**src/rtl/cmos_logic_pipe.sv**
```systemverilog
// Registered bitwise reduction unit: NUM_IN operands reduced under a selectable
// gate function, two pipeline stages with valid/ready on both sides.
module cmos_logic_pipe #(
  parameter int WIDTH  = 8,
  parameter int NUM_IN = 2
) (
  input  logic                    clk,
  input  logic                    rst_n,
  input  logic                    in_valid,
  output logic                    in_ready,
  input  logic [NUM_IN*WIDTH-1:0] in_data,
  input  logic [2:0]              op,
  output logic                    out_valid,
  input  logic                    out_ready,
  output logic [WIDTH-1:0]        out_data,
  output logic [2:0]              out_op
);

  if (NUM_IN < 2 || NUM_IN > 8) begin : g_num_in_check
    $error("cmos_logic_pipe: NUM_IN must be in the range 2..8");
  end

  localparam logic [2:0] OP_OR      = 3'b000;
  localparam logic [2:0] OP_NOR     = 3'b001;
  localparam logic [2:0] OP_AND     = 3'b010;
  localparam logic [2:0] OP_NAND    = 3'b011;
  localparam logic [2:0] OP_XOR     = 3'b100;
  localparam logic [2:0] OP_XNOR    = 3'b101;
  localparam logic [2:0] OP_ACC_OR  = 3'b110;

  logic [WIDTH-1:0] red_or;
  logic [WIDTH-1:0] red_and;
  logic [WIDTH-1:0] red_xor;
  logic [WIDTH-1:0] s1_next;

  logic             s1_valid;
  logic [WIDTH-1:0] s1_data;
  logic [2:0]       s1_op;
  logic             s2_valid;
  logic [WIDTH-1:0] s2_data;
  logic [2:0]       s2_op;
  logic [WIDTH-1:0] acc;
  logic [WIDTH-1:0] s2_next;

  logic s1_adv;
  logic ready_int;
  logic in_xfer;

  always_comb begin
    red_or  = '0;
    red_and = '1;
    red_xor = '0;
    for (int k = 0; k < NUM_IN; k++) begin
      red_or  = red_or  | in_data[k*WIDTH +: WIDTH];
      red_and = red_and & in_data[k*WIDTH +: WIDTH];
      red_xor = red_xor ^ in_data[k*WIDTH +: WIDTH];
    end
  end

  // ACC_OR carries only the operand OR here; acc is merged at the s1->s2 move
  // so accumulation follows transaction order. ACC_CLR carries zero.
  always_comb begin
    s1_next = '0;
    case (op)
      OP_OR:     s1_next = red_or;
      OP_NOR:    s1_next = ~red_or;
      OP_AND:    s1_next = red_and;
      OP_NAND:   s1_next = ~red_and;
      OP_XOR:    s1_next = red_xor;
      OP_XNOR:   s1_next = ~red_xor;
      OP_ACC_OR: s1_next = red_or;
      default:   s1_next = '0;
    endcase
  end

  assign s2_next   = (s1_op == OP_ACC_OR) ? (acc | s1_data) : s1_data;
  assign s1_adv    = !s2_valid || out_ready;
  assign ready_int = !s1_valid || s1_adv;
  assign in_xfer   = in_valid && ready_int;
  assign in_ready  = rst_n && ready_int;

  always_ff @(posedge clk or negedge rst_n) begin
    if (!rst_n) begin
      s1_valid <= 1'b0;
      s1_data  <= '0;
      s1_op    <= 3'b000;
    end else begin
      s1_valid <= in_xfer || (s1_valid && !s1_adv);
      if (in_xfer) begin
        s1_data <= s1_next;
        s1_op   <= op;
      end
    end
  end

  always_ff @(posedge clk or negedge rst_n) begin
    if (!rst_n) begin
      s2_valid <= 1'b0;
      s2_data  <= '0;
      s2_op    <= 3'b000;
      acc      <= '0;
    end else if (s1_adv) begin
      s2_valid <= s1_valid;
      if (s1_valid) begin
        s2_data <= s2_next;
        s2_op   <= s1_op;
        if (s1_op == OP_ACC_OR || s1_op == 3'b111) begin
          acc <= s2_next;
        end
      end
    end
  end

  assign out_valid = s2_valid;
  assign out_data  = s2_data;
  assign out_op    = s2_op;

endmodule

```
**config.mk**
```make
export PLATFORM = ihp-sg13g2
export DESIGN_NAME = cmos_logic_pipe
export DESIGN_NICKNAME = d
export VERILOG_FILES = /design/src/rtl/cmos_logic_pipe.sv
export SDC_FILE = /design/constraint.sdc
export NUM_CORES = 1
export LEC_CHECK = 0
export ABC_AREA = 1
export BUFFER_PORTS_ARGS = -buffer_cell sg13g2_buf_4
export CORE_AREA = 20 20 98 101
export CTS_BUF_LIST = sg13g2_buf_2 sg13g2_buf_4 sg13g2_buf_8
export DETAILED_ROUTE_END_ITERATION = 16
export DIE_AREA = 0 0 118 121
export PLACE_DENSITY = 0.83
export SYNTH_ARGS = -nofsm -noshare
export SYNTH_HDL_FRONTEND = slang
export SYNTH_SLANG_ARGS = --single-unit
```
**constraint.sdc**
```tcl
create_clock -name clk -period 0.9 [get_ports clk]
set_input_delay 0.135 -clock clk [delete_from_list [all_inputs] [get_ports clk]]
set_output_delay 0.135 -clock clk [all_outputs]
set_load 0.01 [all_outputs]
```
==> results.py, run 1 <==
metrics = {
    "clocking": {
        "clock_sink_count": 32,
        "clock_slew_at_reported_path_ffs_ns": 0.04,
        "cts-root-to-sink-buffers": 2,
        "tritoncts_clock_tree": "built",
        "clk_latency_ns": 0.21,
        "cts.htree.levels": 3,
        "clockRootBuffer": "buf_4",
        "cts-buffers-inserted": 9,
        "cts_hold_buf": 0,
    },
    "setup_path": {
        "critical_path_fanouts_max": 2,
        "worst-endpoint-required_ns": 0.76,
        "critical_path.cell_chain": "nand3_1 > buf_2 > and2_1 > buf_4",
        "crit-reg2reg-capture": "acc[5]",
        "r2r_setup_slack_ns": 0.03,
        "worstSetupEndpointType": "output port",
        "cp_num_buf_inv": 2,
        "startpoint_type": "flip-flop",
        "reg2reg_depth": 8,
        "r2r_start": "out_valid",
        "worst-endpoint-arrival_ns": 0.76,
        "worstSetupPathType": "reg2out",
        "cpLargestDelayFamily": "flip-flops",
        "cp.depth": 4,
        "crit_path_max_incr_delay_ns": 0.19,
        "critical_path.slowest_cell": "dfrbpq_2",
    },
    "placed_design": {
        "placedInstanceArea_um2": 3900,
        "dpl_worst_slack_ns": -0.0119,
        "gp_congestion": 0.504,
        "dpl.hpwl_um": 4450,
        "numPortBuffers": 35,
    },
    "final_layout": {
        "area_growth_syn_to_layout_pct": 25.2,
        "num-nets-final": 316,
        "fin_area_um2": 4090,
        "commonest_non_fill_non_tap_cell_in_the_layout": "nand2_1",
        "fraction_of_final_layout_cells_with_drive_strength_greater_than_1_pct": 28.5,
        "insertedDiodeCount": 0,
        "final_cell_mix": "nand2_1 (54), buf_4 (48), o21ai_1 (29), dfrbpq_1 (29), inv_1 (28)",
        "final_core_util_pct": 69.5,
    },
    "detailed_routing": {
        "wl_metal4_um": 89,
        "via_cell_ratio": 5.10,
        "via_count": 1483,
        "wl_um": 5400,
        "initialDrtViolationCount": 76,
        "per_cell_routed_wire_length_um": 18.5,
        "route.detailed.drc": 0,
        "dr_wl_metal3_um": 2250,
        "antenna_left": 0,
        "dr_pass1_iterations": 4,
        "detail_route.wirelength.metal2_um": 3060,
    },
    "yosys": {
        "syn-instance-count": 226,
        "syn_area_um2": 3260,
        "ys_warn_count": 1,
        "mean_post_synth_cell_area_um2": 14.4,
        "synth_cell_types": 19,
        "synth_seq_area_share_pct": 48.0,
        "post_synthesis_net_count": 249,
        "ffs_latches_synth": 32,
    },
    "floorplan": {
        "core_area_um2": 5880,
        "taps": 0,
        "die_area_um2": 14300,
        "std_cell_rows": 20,
        "die_w_um": 118,
        "initial_utilization_pct": 55.5,
        "pin_count": 36,
        "chipHeight_um": 121,
    },
    "worst_hold_path": {
        "worstHoldPathType": "in2reg",
        "min_to": "s1_valid",
        "min_from": "in_valid",
        "holdPathStages": 2,
    },
    "timing": {
        "maxSlewViolCount": 0,
        "least_setup_slack_across_all_paths_after_layout_ns": 0.000264,
        "timing.slew.headroom_pct": 91.8,
        "setup_repair_after_global_routing_missed_its_margin": "true",
        "number_of_max_fanout_violations_in_the_final_report": 0,
        "report.final.setup_viol": 0,
        "whs_ns": 0.0816,
        "layout_worst_path_cycle_share_pct": 100,
        "fin_worst_skew_ns": 0.00289,
        "worstMarginPinSlew_ns": 0.207,
        "summed_negative_setup_slack_over_all_endpoints_ns": 0,
        "period_minus_slack_ns": 0.900,
        "fmax_mhz": 1110,
        "report.final.hold_viol_count": 0,
    },
    "power": {
        "switching_share_pct": 19.6,
        "power_per_cell_area_nw_per_um2": 1010,
        "power.share.sequential_pct": 62.0,
        "ir_worst_vdd_mv": 5.51,
        "internal_power_mw": 3.32,
        "net_switching_power_uw": 809,
        "cellLeakagePower_nw": 139,
        "p_comb_share_pct": 22.1,
        "part_of_the_total_power_dissipated_in_the_clock_network_pct": 15.9,
    },
    "global_routing": {
        "globalRouteOverflowTotal": 0,
        "first_pass_grt_wire_length_um": 9090,
        "grt_start_max_net_pins": 9,
        "grtUsageTotal_pct": 5.73,
        "grt_pass1_vias": 1550,
        "antenna_found_initial": 0,
    },
    "status": {
        "status": "finished clean",
    },
    "run": {
        "max_cap_viol_count": 0,
    },
}
-- metal layers --
metal | vias up | global-route usage (%) | part of all wire (%)
Metal1 | 863 | - | -
Metal3 | 21 | 8.41 | 42
Metal4 | 0 | 0.0688 | 1.6
Metal2 | 599 | 15.5 | 57
Metal5 | - | 0 | 0
-- metrics by stage --
stage	std cells	power, mW
2_1_floorplan	226	3.06
3_3_place_gp	278	3.43
3_5_place_dp	278	3.48
4_1_cts	289	4.15
5_1_grt	291	4.33
6_report	291	4.13
-- power by group through the flow --
stage               registers (mW)  logic [mW]  clock network (mW)
finish                        2.56       0.913               0.655
global route                  2.59        1.01               0.727
CTS                           2.56       0.911               0.671
detailed placement            2.58       0.903                   0
global placement              2.56       0.871                   0
floorplan                     2.57       0.483                   0
-- cell usage after synthesis --
master	n	area, µm²
and2_1	1	9.07
mux2_2	9	180
nor2b_2	1	12.7
inv_1	29	158
buf_1	1	7.26
nand2_1	55	399
dfrbpq_1	32	1570
buf_8	2	47.2
nand2b_1	9	81.6
nor2b_1	24	218
nor2_1	9	65.3
nor2_2	1	10.9
inv_8	1	18.1
buf_2	1	9.07
o21ai_1	29	263
inv_4	1	10.9
nand3_1	14	127
nand2_2	6	65.3
buf_4	1	14.5
-- logic make-up after synthesis --
| group | count (synthesis) | share of synthesized area (%) |
|---|---|---|
| compound gates | 29 | 8.06 |
| buf+inv | 36 | 8.12 |
| mux | 9 | 5.50 |
| flops | 32 | 48.0 |
| simple gates | 120 | 30.3 |
-- layout make-up --
class	instances	area [µm²]
Clock buffer	9	131
Fill cell	299	1790
Inverter	31	189
Multi-Input combinational cell	158	1440
Sequential cell	32	1570
Timing Repair Buffer	61	760
-- worst max path at each step --
stage                         start          to
after global placement    out_ready  s1_data[5]
final                      s1_valid    in_ready
after floorplan           out_valid      acc[5]
after detailed placement  out_ready  s1_data[5]
after CTS                 out_valid    in_ready
after global routing       s1_valid    in_ready
-- state kept, by name (all words and copies together), names as in the netlist --
name,flops
s1_valid,1
out_valid,1
s1_data,8
out_data,8
out_op,3
s1_op,3
acc,8
-- what timing repair did --
action                                  CTS  global route
pin swaps                                 1             2
resized for setup                         2            10
setup buffers                             2             2
endpoints found under the setup margin    2            22
Power figures use the tool's default switching activity.
==> inputs of run 2 (changes only) <==
--- a/config.mk
+++ b/config.mk
@@ -7,11 +7,11 @@
 export LEC_CHECK = 0
 export ABC_AREA = 1
 export BUFFER_PORTS_ARGS = -buffer_cell sg13g2_buf_4
-export CORE_AREA = 20 20 98 101
+export CORE_AREA = 20 20 113 88
 export CTS_BUF_LIST = sg13g2_buf_2 sg13g2_buf_4 sg13g2_buf_8
 export DETAILED_ROUTE_END_ITERATION = 16
-export DIE_AREA = 0 0 118 121
-export PLACE_DENSITY = 0.83
+export DIE_AREA = 0 0 133 108
+export PLACE_DENSITY = 0.84
 export SYNTH_ARGS = -nofsm -noshare
 export SYNTH_HDL_FRONTEND = slang
 export SYNTH_SLANG_ARGS = --single-unit
==> results.py, run 2 (synthesis results as in run 1) <==
metrics = {
    "timing": {
        "least_setup_slack_across_all_paths_after_layout_ns": -0.00910,
        "fin_worst_skew_ns": 0.00267,
        "layout_worst_path_cycle_share_pct": 101,
        "number_of_max_fanout_violations_in_the_final_report": 0,
        "fmax_mhz": 1100,
        "maxSlewViolCount": 0,
        "timing.slew.headroom_pct": 90.6,
        "report.final.hold_viol_count": 0,
        "period_minus_slack_ns": 0.909,
        "setup_repair_after_global_routing_missed_its_margin": "true",
        "worstMarginPinSlew_ns": 0.236,
        "whs_ns": 0.0868,
        "report.final.setup_viol": 1,
    },
    "final_layout": {
        "area_growth_syn_to_layout_pct": 28.1,
        "insertedDiodeCount": 0,
        "final-seq-area_um2": 1580,
        "commonest_non_fill_non_tap_cell_in_the_layout": "nand2_1",
        "multi_input_comb_area_um2": 1460,
        "final_cell_mix": "nand2_1 (48), buf_4 (46), o21ai_1 (29)",
        "fraction_of_final_layout_cells_with_drive_strength_greater_than_1_pct": 30.2,
        "n_fill_cell": 298,
        "num-nets-final": 323,
        "fin_area_um2": 4180,
        "final_cell_count_no_fill": 298,
    },
    "setup_path": {
        "worst-endpoint-required_ns": 0.76,
        "reg2reg_depth": 8,
        "r2r_setup_slack_ns": 0,
        "critical_path_fanouts_max": 3,
        "worstSetupEndpointType": "output port",
        "crit-reg2reg-capture": "acc[6]",
        "r2r_start": "out_valid",
        "worst-endpoint-arrival_ns": 0.77,
        "startpoint": "out_valid",
        "crit_path_end": "in_ready",
        "startpoint_type": "flip-flop",
        "worstSetupPathType": "reg2out",
    },
    "global_routing": {
        "first_pass_grt_wire_length_um": 9890,
        "grtUsageTotal_pct": 6.14,
        "antenna_found_initial": 0,
        "globalRouteOverflowTotal": 0,
        "grt_pass1_vias": 1639,
        "grt_start_max_net_pins": 9,
    },
    "placed_design": {
        "placedInstanceArea_um2": 3930,
        "numPlacedInstances": 282,
        "numPortBuffers": 35,
        "gp_congestion": 0.495,
        "dpl.hpwl_um": 4690,
    },
    "floorplan": {
        "initial_utilization_pct": 54.8,
        "std_cell_rows": 17,
        "chipHeight_um": 108,
        "die_area_um2": 14400,
        "taps": 0,
        "pin_count": 36,
        "die_w_um": 133,
        "core_area_um2": 5950,
    },
    "clocking": {
        "cts-buffers-inserted": 9,
        "tritoncts_clock_tree": "built",
        "cts-root-to-sink-buffers": 2,
        "clk_latency_ns": 0.21,
        "clock_sink_count": 32,
        "clock_slew_at_reported_path_ffs_ns": 0.04,
        "cts.htree.levels": 3,
        "clockRootBuffer": "buf_4",
    },
    "power": {
        "power_per_cell_area_nw_per_um2": 993,
        "part_of_the_total_power_dissipated_in_the_clock_network_pct": 15.9,
        "internal_power_mw": 3.33,
        "cellLeakagePower_nw": 140,
        "ir_worst_vdd_mv": 7.49,
        "switching_share_pct": 19.7,
        "power.total_mw": 4.15,
        "net_switching_power_uw": 817,
        "power.share.sequential_pct": 61.7,
        "p_comb_share_pct": 22.4,
    },
    "status": {
        "status": "finished, violations left",
        "violations": "negative setup slack",
    },
    "detailed_routing": {
        "via_cell_ratio": 5.07,
        "antenna_left": 0,
        "per_cell_routed_wire_length_um": 19.6,
        "initialDrtViolationCount": 61,
        "via_count": 1512,
        "dr_pass1_iterations": 4,
        "wl_um": 5850,
        "route.detailed.drc": 0,
    },
    "worst_hold_path": {
        "worstHoldPathType": "in2reg",
    },
    "run": {
        "max_cap_viol_count": 0,
    },
}
## run 2: changes by cell type in the layout (fill, tap and decap cells not counted)
cell,before,now
buf_1,11,20
buf_2,10,8
buf_4,48,46
buf_8,1,3
dfrbpq_1,29,27
dfrbpq_2,3,5
nand2_1,54,48
nand2_2,7,13
nor2b_1,24,23
nor2b_2,1,2
## run 2: worst max-delay path, cell delays in order (launching register included)
cell and delay [ns]:
dfrbpq_2 0.20, nand3_1 0.12, buf_1 0.10, and2_1 0.07
buf_4 0.08
## run 2: power by group through the flow
stage                     Combinational, mW  Clock, mW  Sequential, mW
after floorplan                       0.483          0            2.57
after global placement                0.879          0            2.57
after detailed placement              0.909          0            2.57
after CTS                             0.913      0.681            2.56
after global routing                   1.05      0.732            2.59
final                                 0.929      0.661            2.56
## run 2: final cells by class
cell class              instances  area share [%]
flip-flops and latches         32            37.7
multi-input cells             158            34.9
repair buffers                 68            19.7
inverters                      31            4.51
clock buffers                   9            3.12
## run 2: worst min path at each step
stage	from	endpoint	slack, ns	cells past startpoint
CTS	in_valid	s1_valid	0.08	2
global route	in_valid	s1_valid	0.07	2
floorplan	rst_n	acc[0]	0.23	0
global placement	out_op[0]	out_op[0]	0.28	2
finish	in_valid	s1_valid	0.09	2
detailed placement	s1_op[0]	s1_op[0]	0.29	2
## run 2: repair_timing
action	4_1_cts	5_1_grt
gates cloned	0	0
setup buffers	1	6
gates resized for setup	2	18
hold buffers	0	0
pin swaps	1	8
endpoints found under the setup margin	15	28
## run 2: metal layers
metal / track usage, % / vias up / wire (µm)
Metal1: - / 884 / -
Metal2: 15.3 / 618 / 3280
Metal3: 9.82 / 10 / 2500
Metal4: 0 / 0 / 65
Metal5: 0 / - / 0
## run 2: stage by stage
step | TNS (ns) | util, % | worst slack [ns]
2_1_floorplan | 0 | - | 0.00287
3_3_place_gp | 0 | 66.1 | 0.0117
3_5_place_dp | -0.139 | 66.1 | -0.0327
4_1_cts | 0 | 68.5 | 0.000933
5_1_grt | -0.438 | 70.3 | -0.0622
6_report | -0.00910 | 70.3 | -0.00910
==> inputs of run 3 (changes only) <==
==> constraint.sdc (replaced) <==
create_clock -name clk -period 0.9 [get_ports clk]
set_input_delay 0.225 -clock clk [delete_from_list [all_inputs] [get_ports clk]]
set_output_delay 0.225 -clock clk [all_outputs]
set_load 0.01 [all_outputs]
==> results.py, run 3 (synthesis results as in run 1) <==
metrics = {
    "setup_path": {
        "startpoint_type": "flip-flop",
        "crit-reg2reg-capture": "acc[5]",
        "crit_path_max_incr_delay_ns": 0.19,
        "reg2reg_depth": 9,
        "worst_path_most_repeated_cell": "nand2_2",
        "worstSetupEndpointType": "flip-flop",
        "r2r_start": "out_valid",
        "critical_path.slowest_cell": "dfrbpq_2",
        "worst-endpoint-arrival_ns": 1.06,
        "critical_path.cell_chain": "buf_2 > nand2_2 > nand2_2 > inv_8 > nand2_2 > nor2b_2 > buf_8 > nand2_2 > o21ai_1",
        "r2r_setup_slack_ns": -0.07,
        "critical_path_fanouts_max": 8,
        "worst-endpoint-required_ns": 0.99,
        "worstSetupPathType": "reg2reg",
    },
    "floorplan": {
        "pin_count": 36,
        "die_w_um": 133,
        "chipHeight_um": 108,
        "std_cell_rows": 17,
        "initial_utilization_pct": 54.8,
        "taps": 0,
        "die_area_um2": 14400,
        "core_area_um2": 5950,
    },
    "final_layout": {
        "num-nets-final": 333,
        "final_cell_count_no_fill": 308,
        "fraction_of_final_layout_cells_with_drive_strength_greater_than_1_pct": 32.1,
        "insertedDiodeCount": 0,
        "final_core_util_pct": 74.0,
        "final_cell_mix": "nand2_1 (47), buf_4 (47), dfrbpq_1 (30)",
        "final-seq-area_um2": 1570,
        "area_growth_syn_to_layout_pct": 35.0,
        "fin_area_um2": 4410,
        "n_fill_cell": 265,
        "multi_input_comb_area_um2": 1490,
    },
    "clocking": {
        "tritoncts_clock_tree": "built",
        "clockRootBuffer": "buf_4",
        "clk_latency_ns": 0.22,
        "cts.htree.levels": 3,
        "cts_hold_buf": 0,
        "clock_sink_count": 32,
        "cts-root-to-sink-buffers": 2,
        "cts-buffers-inserted": 9,
        "clock_slew_at_reported_path_ffs_ns": 0.04,
    },
    "power": {
        "power_per_cell_area_nw_per_um2": 961,
        "net_switching_power_uw": 852,
        "p_comb_share_pct": 23.9,
        "cellLeakagePower_nw": 135,
        "part_of_the_total_power_dissipated_in_the_clock_network_pct": 16.0,
        "power.total_mw": 4.24,
        "ir_worst_vdd_mv": 8.76,
        "internal_power_mw": 3.38,
        "switching_share_pct": 20.1,
        "power.share.sequential_pct": 60.1,
    },
    "timing": {
        "period_minus_slack_ns": 0.971,
        "least_setup_slack_across_all_paths_after_layout_ns": -0.0705,
        "worstMarginPinSlew_ns": 0.226,
        "maxSlewViolCount": 0,
        "fin_worst_skew_ns": 0.00274,
        "timing.slew.headroom_pct": 91.0,
        "report.final.hold_viol_count": 0,
        "setup_repair_after_global_routing_missed_its_margin": "true",
        "layout_worst_path_cycle_share_pct": 108,
        "report.final.setup_viol": 9,
        "summed_negative_setup_slack_over_all_endpoints_ns": -0.492,
        "number_of_max_fanout_violations_in_the_final_report": 0,
        "fmax_mhz": 1030,
        "whs_ns": 0.185,
    },
    "worst_hold_path": {
        "holdPathStages": 2,
        "worstHoldPathType": "in2reg",
        "min_from": "in_valid",
        "min_to": "s1_valid",
    },
    "placed_design": {
        "dpl_worst_slack_ns": -0.123,
        "placedInstanceArea_um2": 4040,
        "numPortBuffers": 35,
        "numPlacedInstances": 289,
        "dpl.hpwl_um": 4740,
        "gp_congestion": 0.496,
    },
    "detailed_routing": {
        "detail_route.wirelength.metal2_um": 3380,
        "dr_pass1_iterations": 4,
        "initialDrtViolationCount": 68,
        "per_cell_routed_wire_length_um": 19.5,
        "antenna_left": 0,
        "route.detailed.drc": 0,
        "via_count": 1604,
        "via_cell_ratio": 5.21,
        "wl_um": 6020,
        "dr_wl_metal3_um": 2520,
        "wl_metal4_um": 113,
    },
    "global_routing": {
        "antenna_found_initial": 0,
        "first_pass_grt_wire_length_um": 10000,
        "grt_pass1_vias": 1644,
        "grtUsageTotal_pct": 6.24,
        "globalRouteOverflowTotal": 0,
        "grt_start_max_net_pins": 9,
    },
    "run": {
        "max_cap_viol_count": 0,
    },
    "status": {
        "status": "finished, violations left",
        "violations": "negative setup slack",
    },
}
-- run 3: changes by cell type in the layout (fill, tap and decap cells not counted), moves of 2 or more --
cell      previous run  this run
dfrbpq_2             5         2
buf_1               20        25
dfrbpq_1            27        30
buf_2                8         6
buf_8                3         8
nor2b_1             23        16
nor2b_2              2         9
-- run 3: worst max-delay path by stage --
stage	slack (ns)	cells after the start	end	from
3_5_place_dp	-0.12	10	acc[1]	out_ready
5_1_grt	-0.14	9	acc[4]	out_valid
6_report	-0.07	9	acc[5]	out_valid
4_1_cts	-0.07	4	in_ready	s1_valid
2_1_floorplan	-0.03	9	acc[5]	out_ready
3_3_place_gp	-0.11	10	acc[1]	out_ready
-- run 3: power by group through the flow --
stage	logic (mW)	clock network, mW	registers [mW]
after detailed placement	0.932	0	2.57
after global placement	0.900	0	2.56
final	1.01	0.677	2.55
after CTS	0.970	0.691	2.55
after floorplan	0.483	0	2.57
after global routing	1.11	0.748	2.58
-- run 3: timing repair --
item,4_1_cts,5_1_grt
setup endpoints to repair,3,30
resized for setup,7,23
pin swaps,2,9
hold endpoints to repair,0,0
setup buffers,11,4
-- run 3: final cells by class --
type                            count  area share (%)
Clock buffer                        9            2.96
Multi-Input combinational cell    158            33.8
Timing Repair Buffer               78            23.2
Sequential cell                    32            35.7
Inverter                           31            4.41
-- run 3: metal layers --
layer | part of all wire [%] | vias up | global-route usage, %
Metal5 | 0 | - | 0
Metal1 | - | 898 | -
Metal4 | 1.9 | 0 | 0
Metal3 | 42 | 24 | 9.72
Metal2 | 56 | 682 | 16.0
-- run 3: critical path: cells and delay by family (launching register included) --
kind,cells,cell delay (ns)
DFF,1,0.19
buffers and inverters,3,0.23
and+or+nand+nor,5,0.35
AOI/OAI and AO/OA,1,0.05
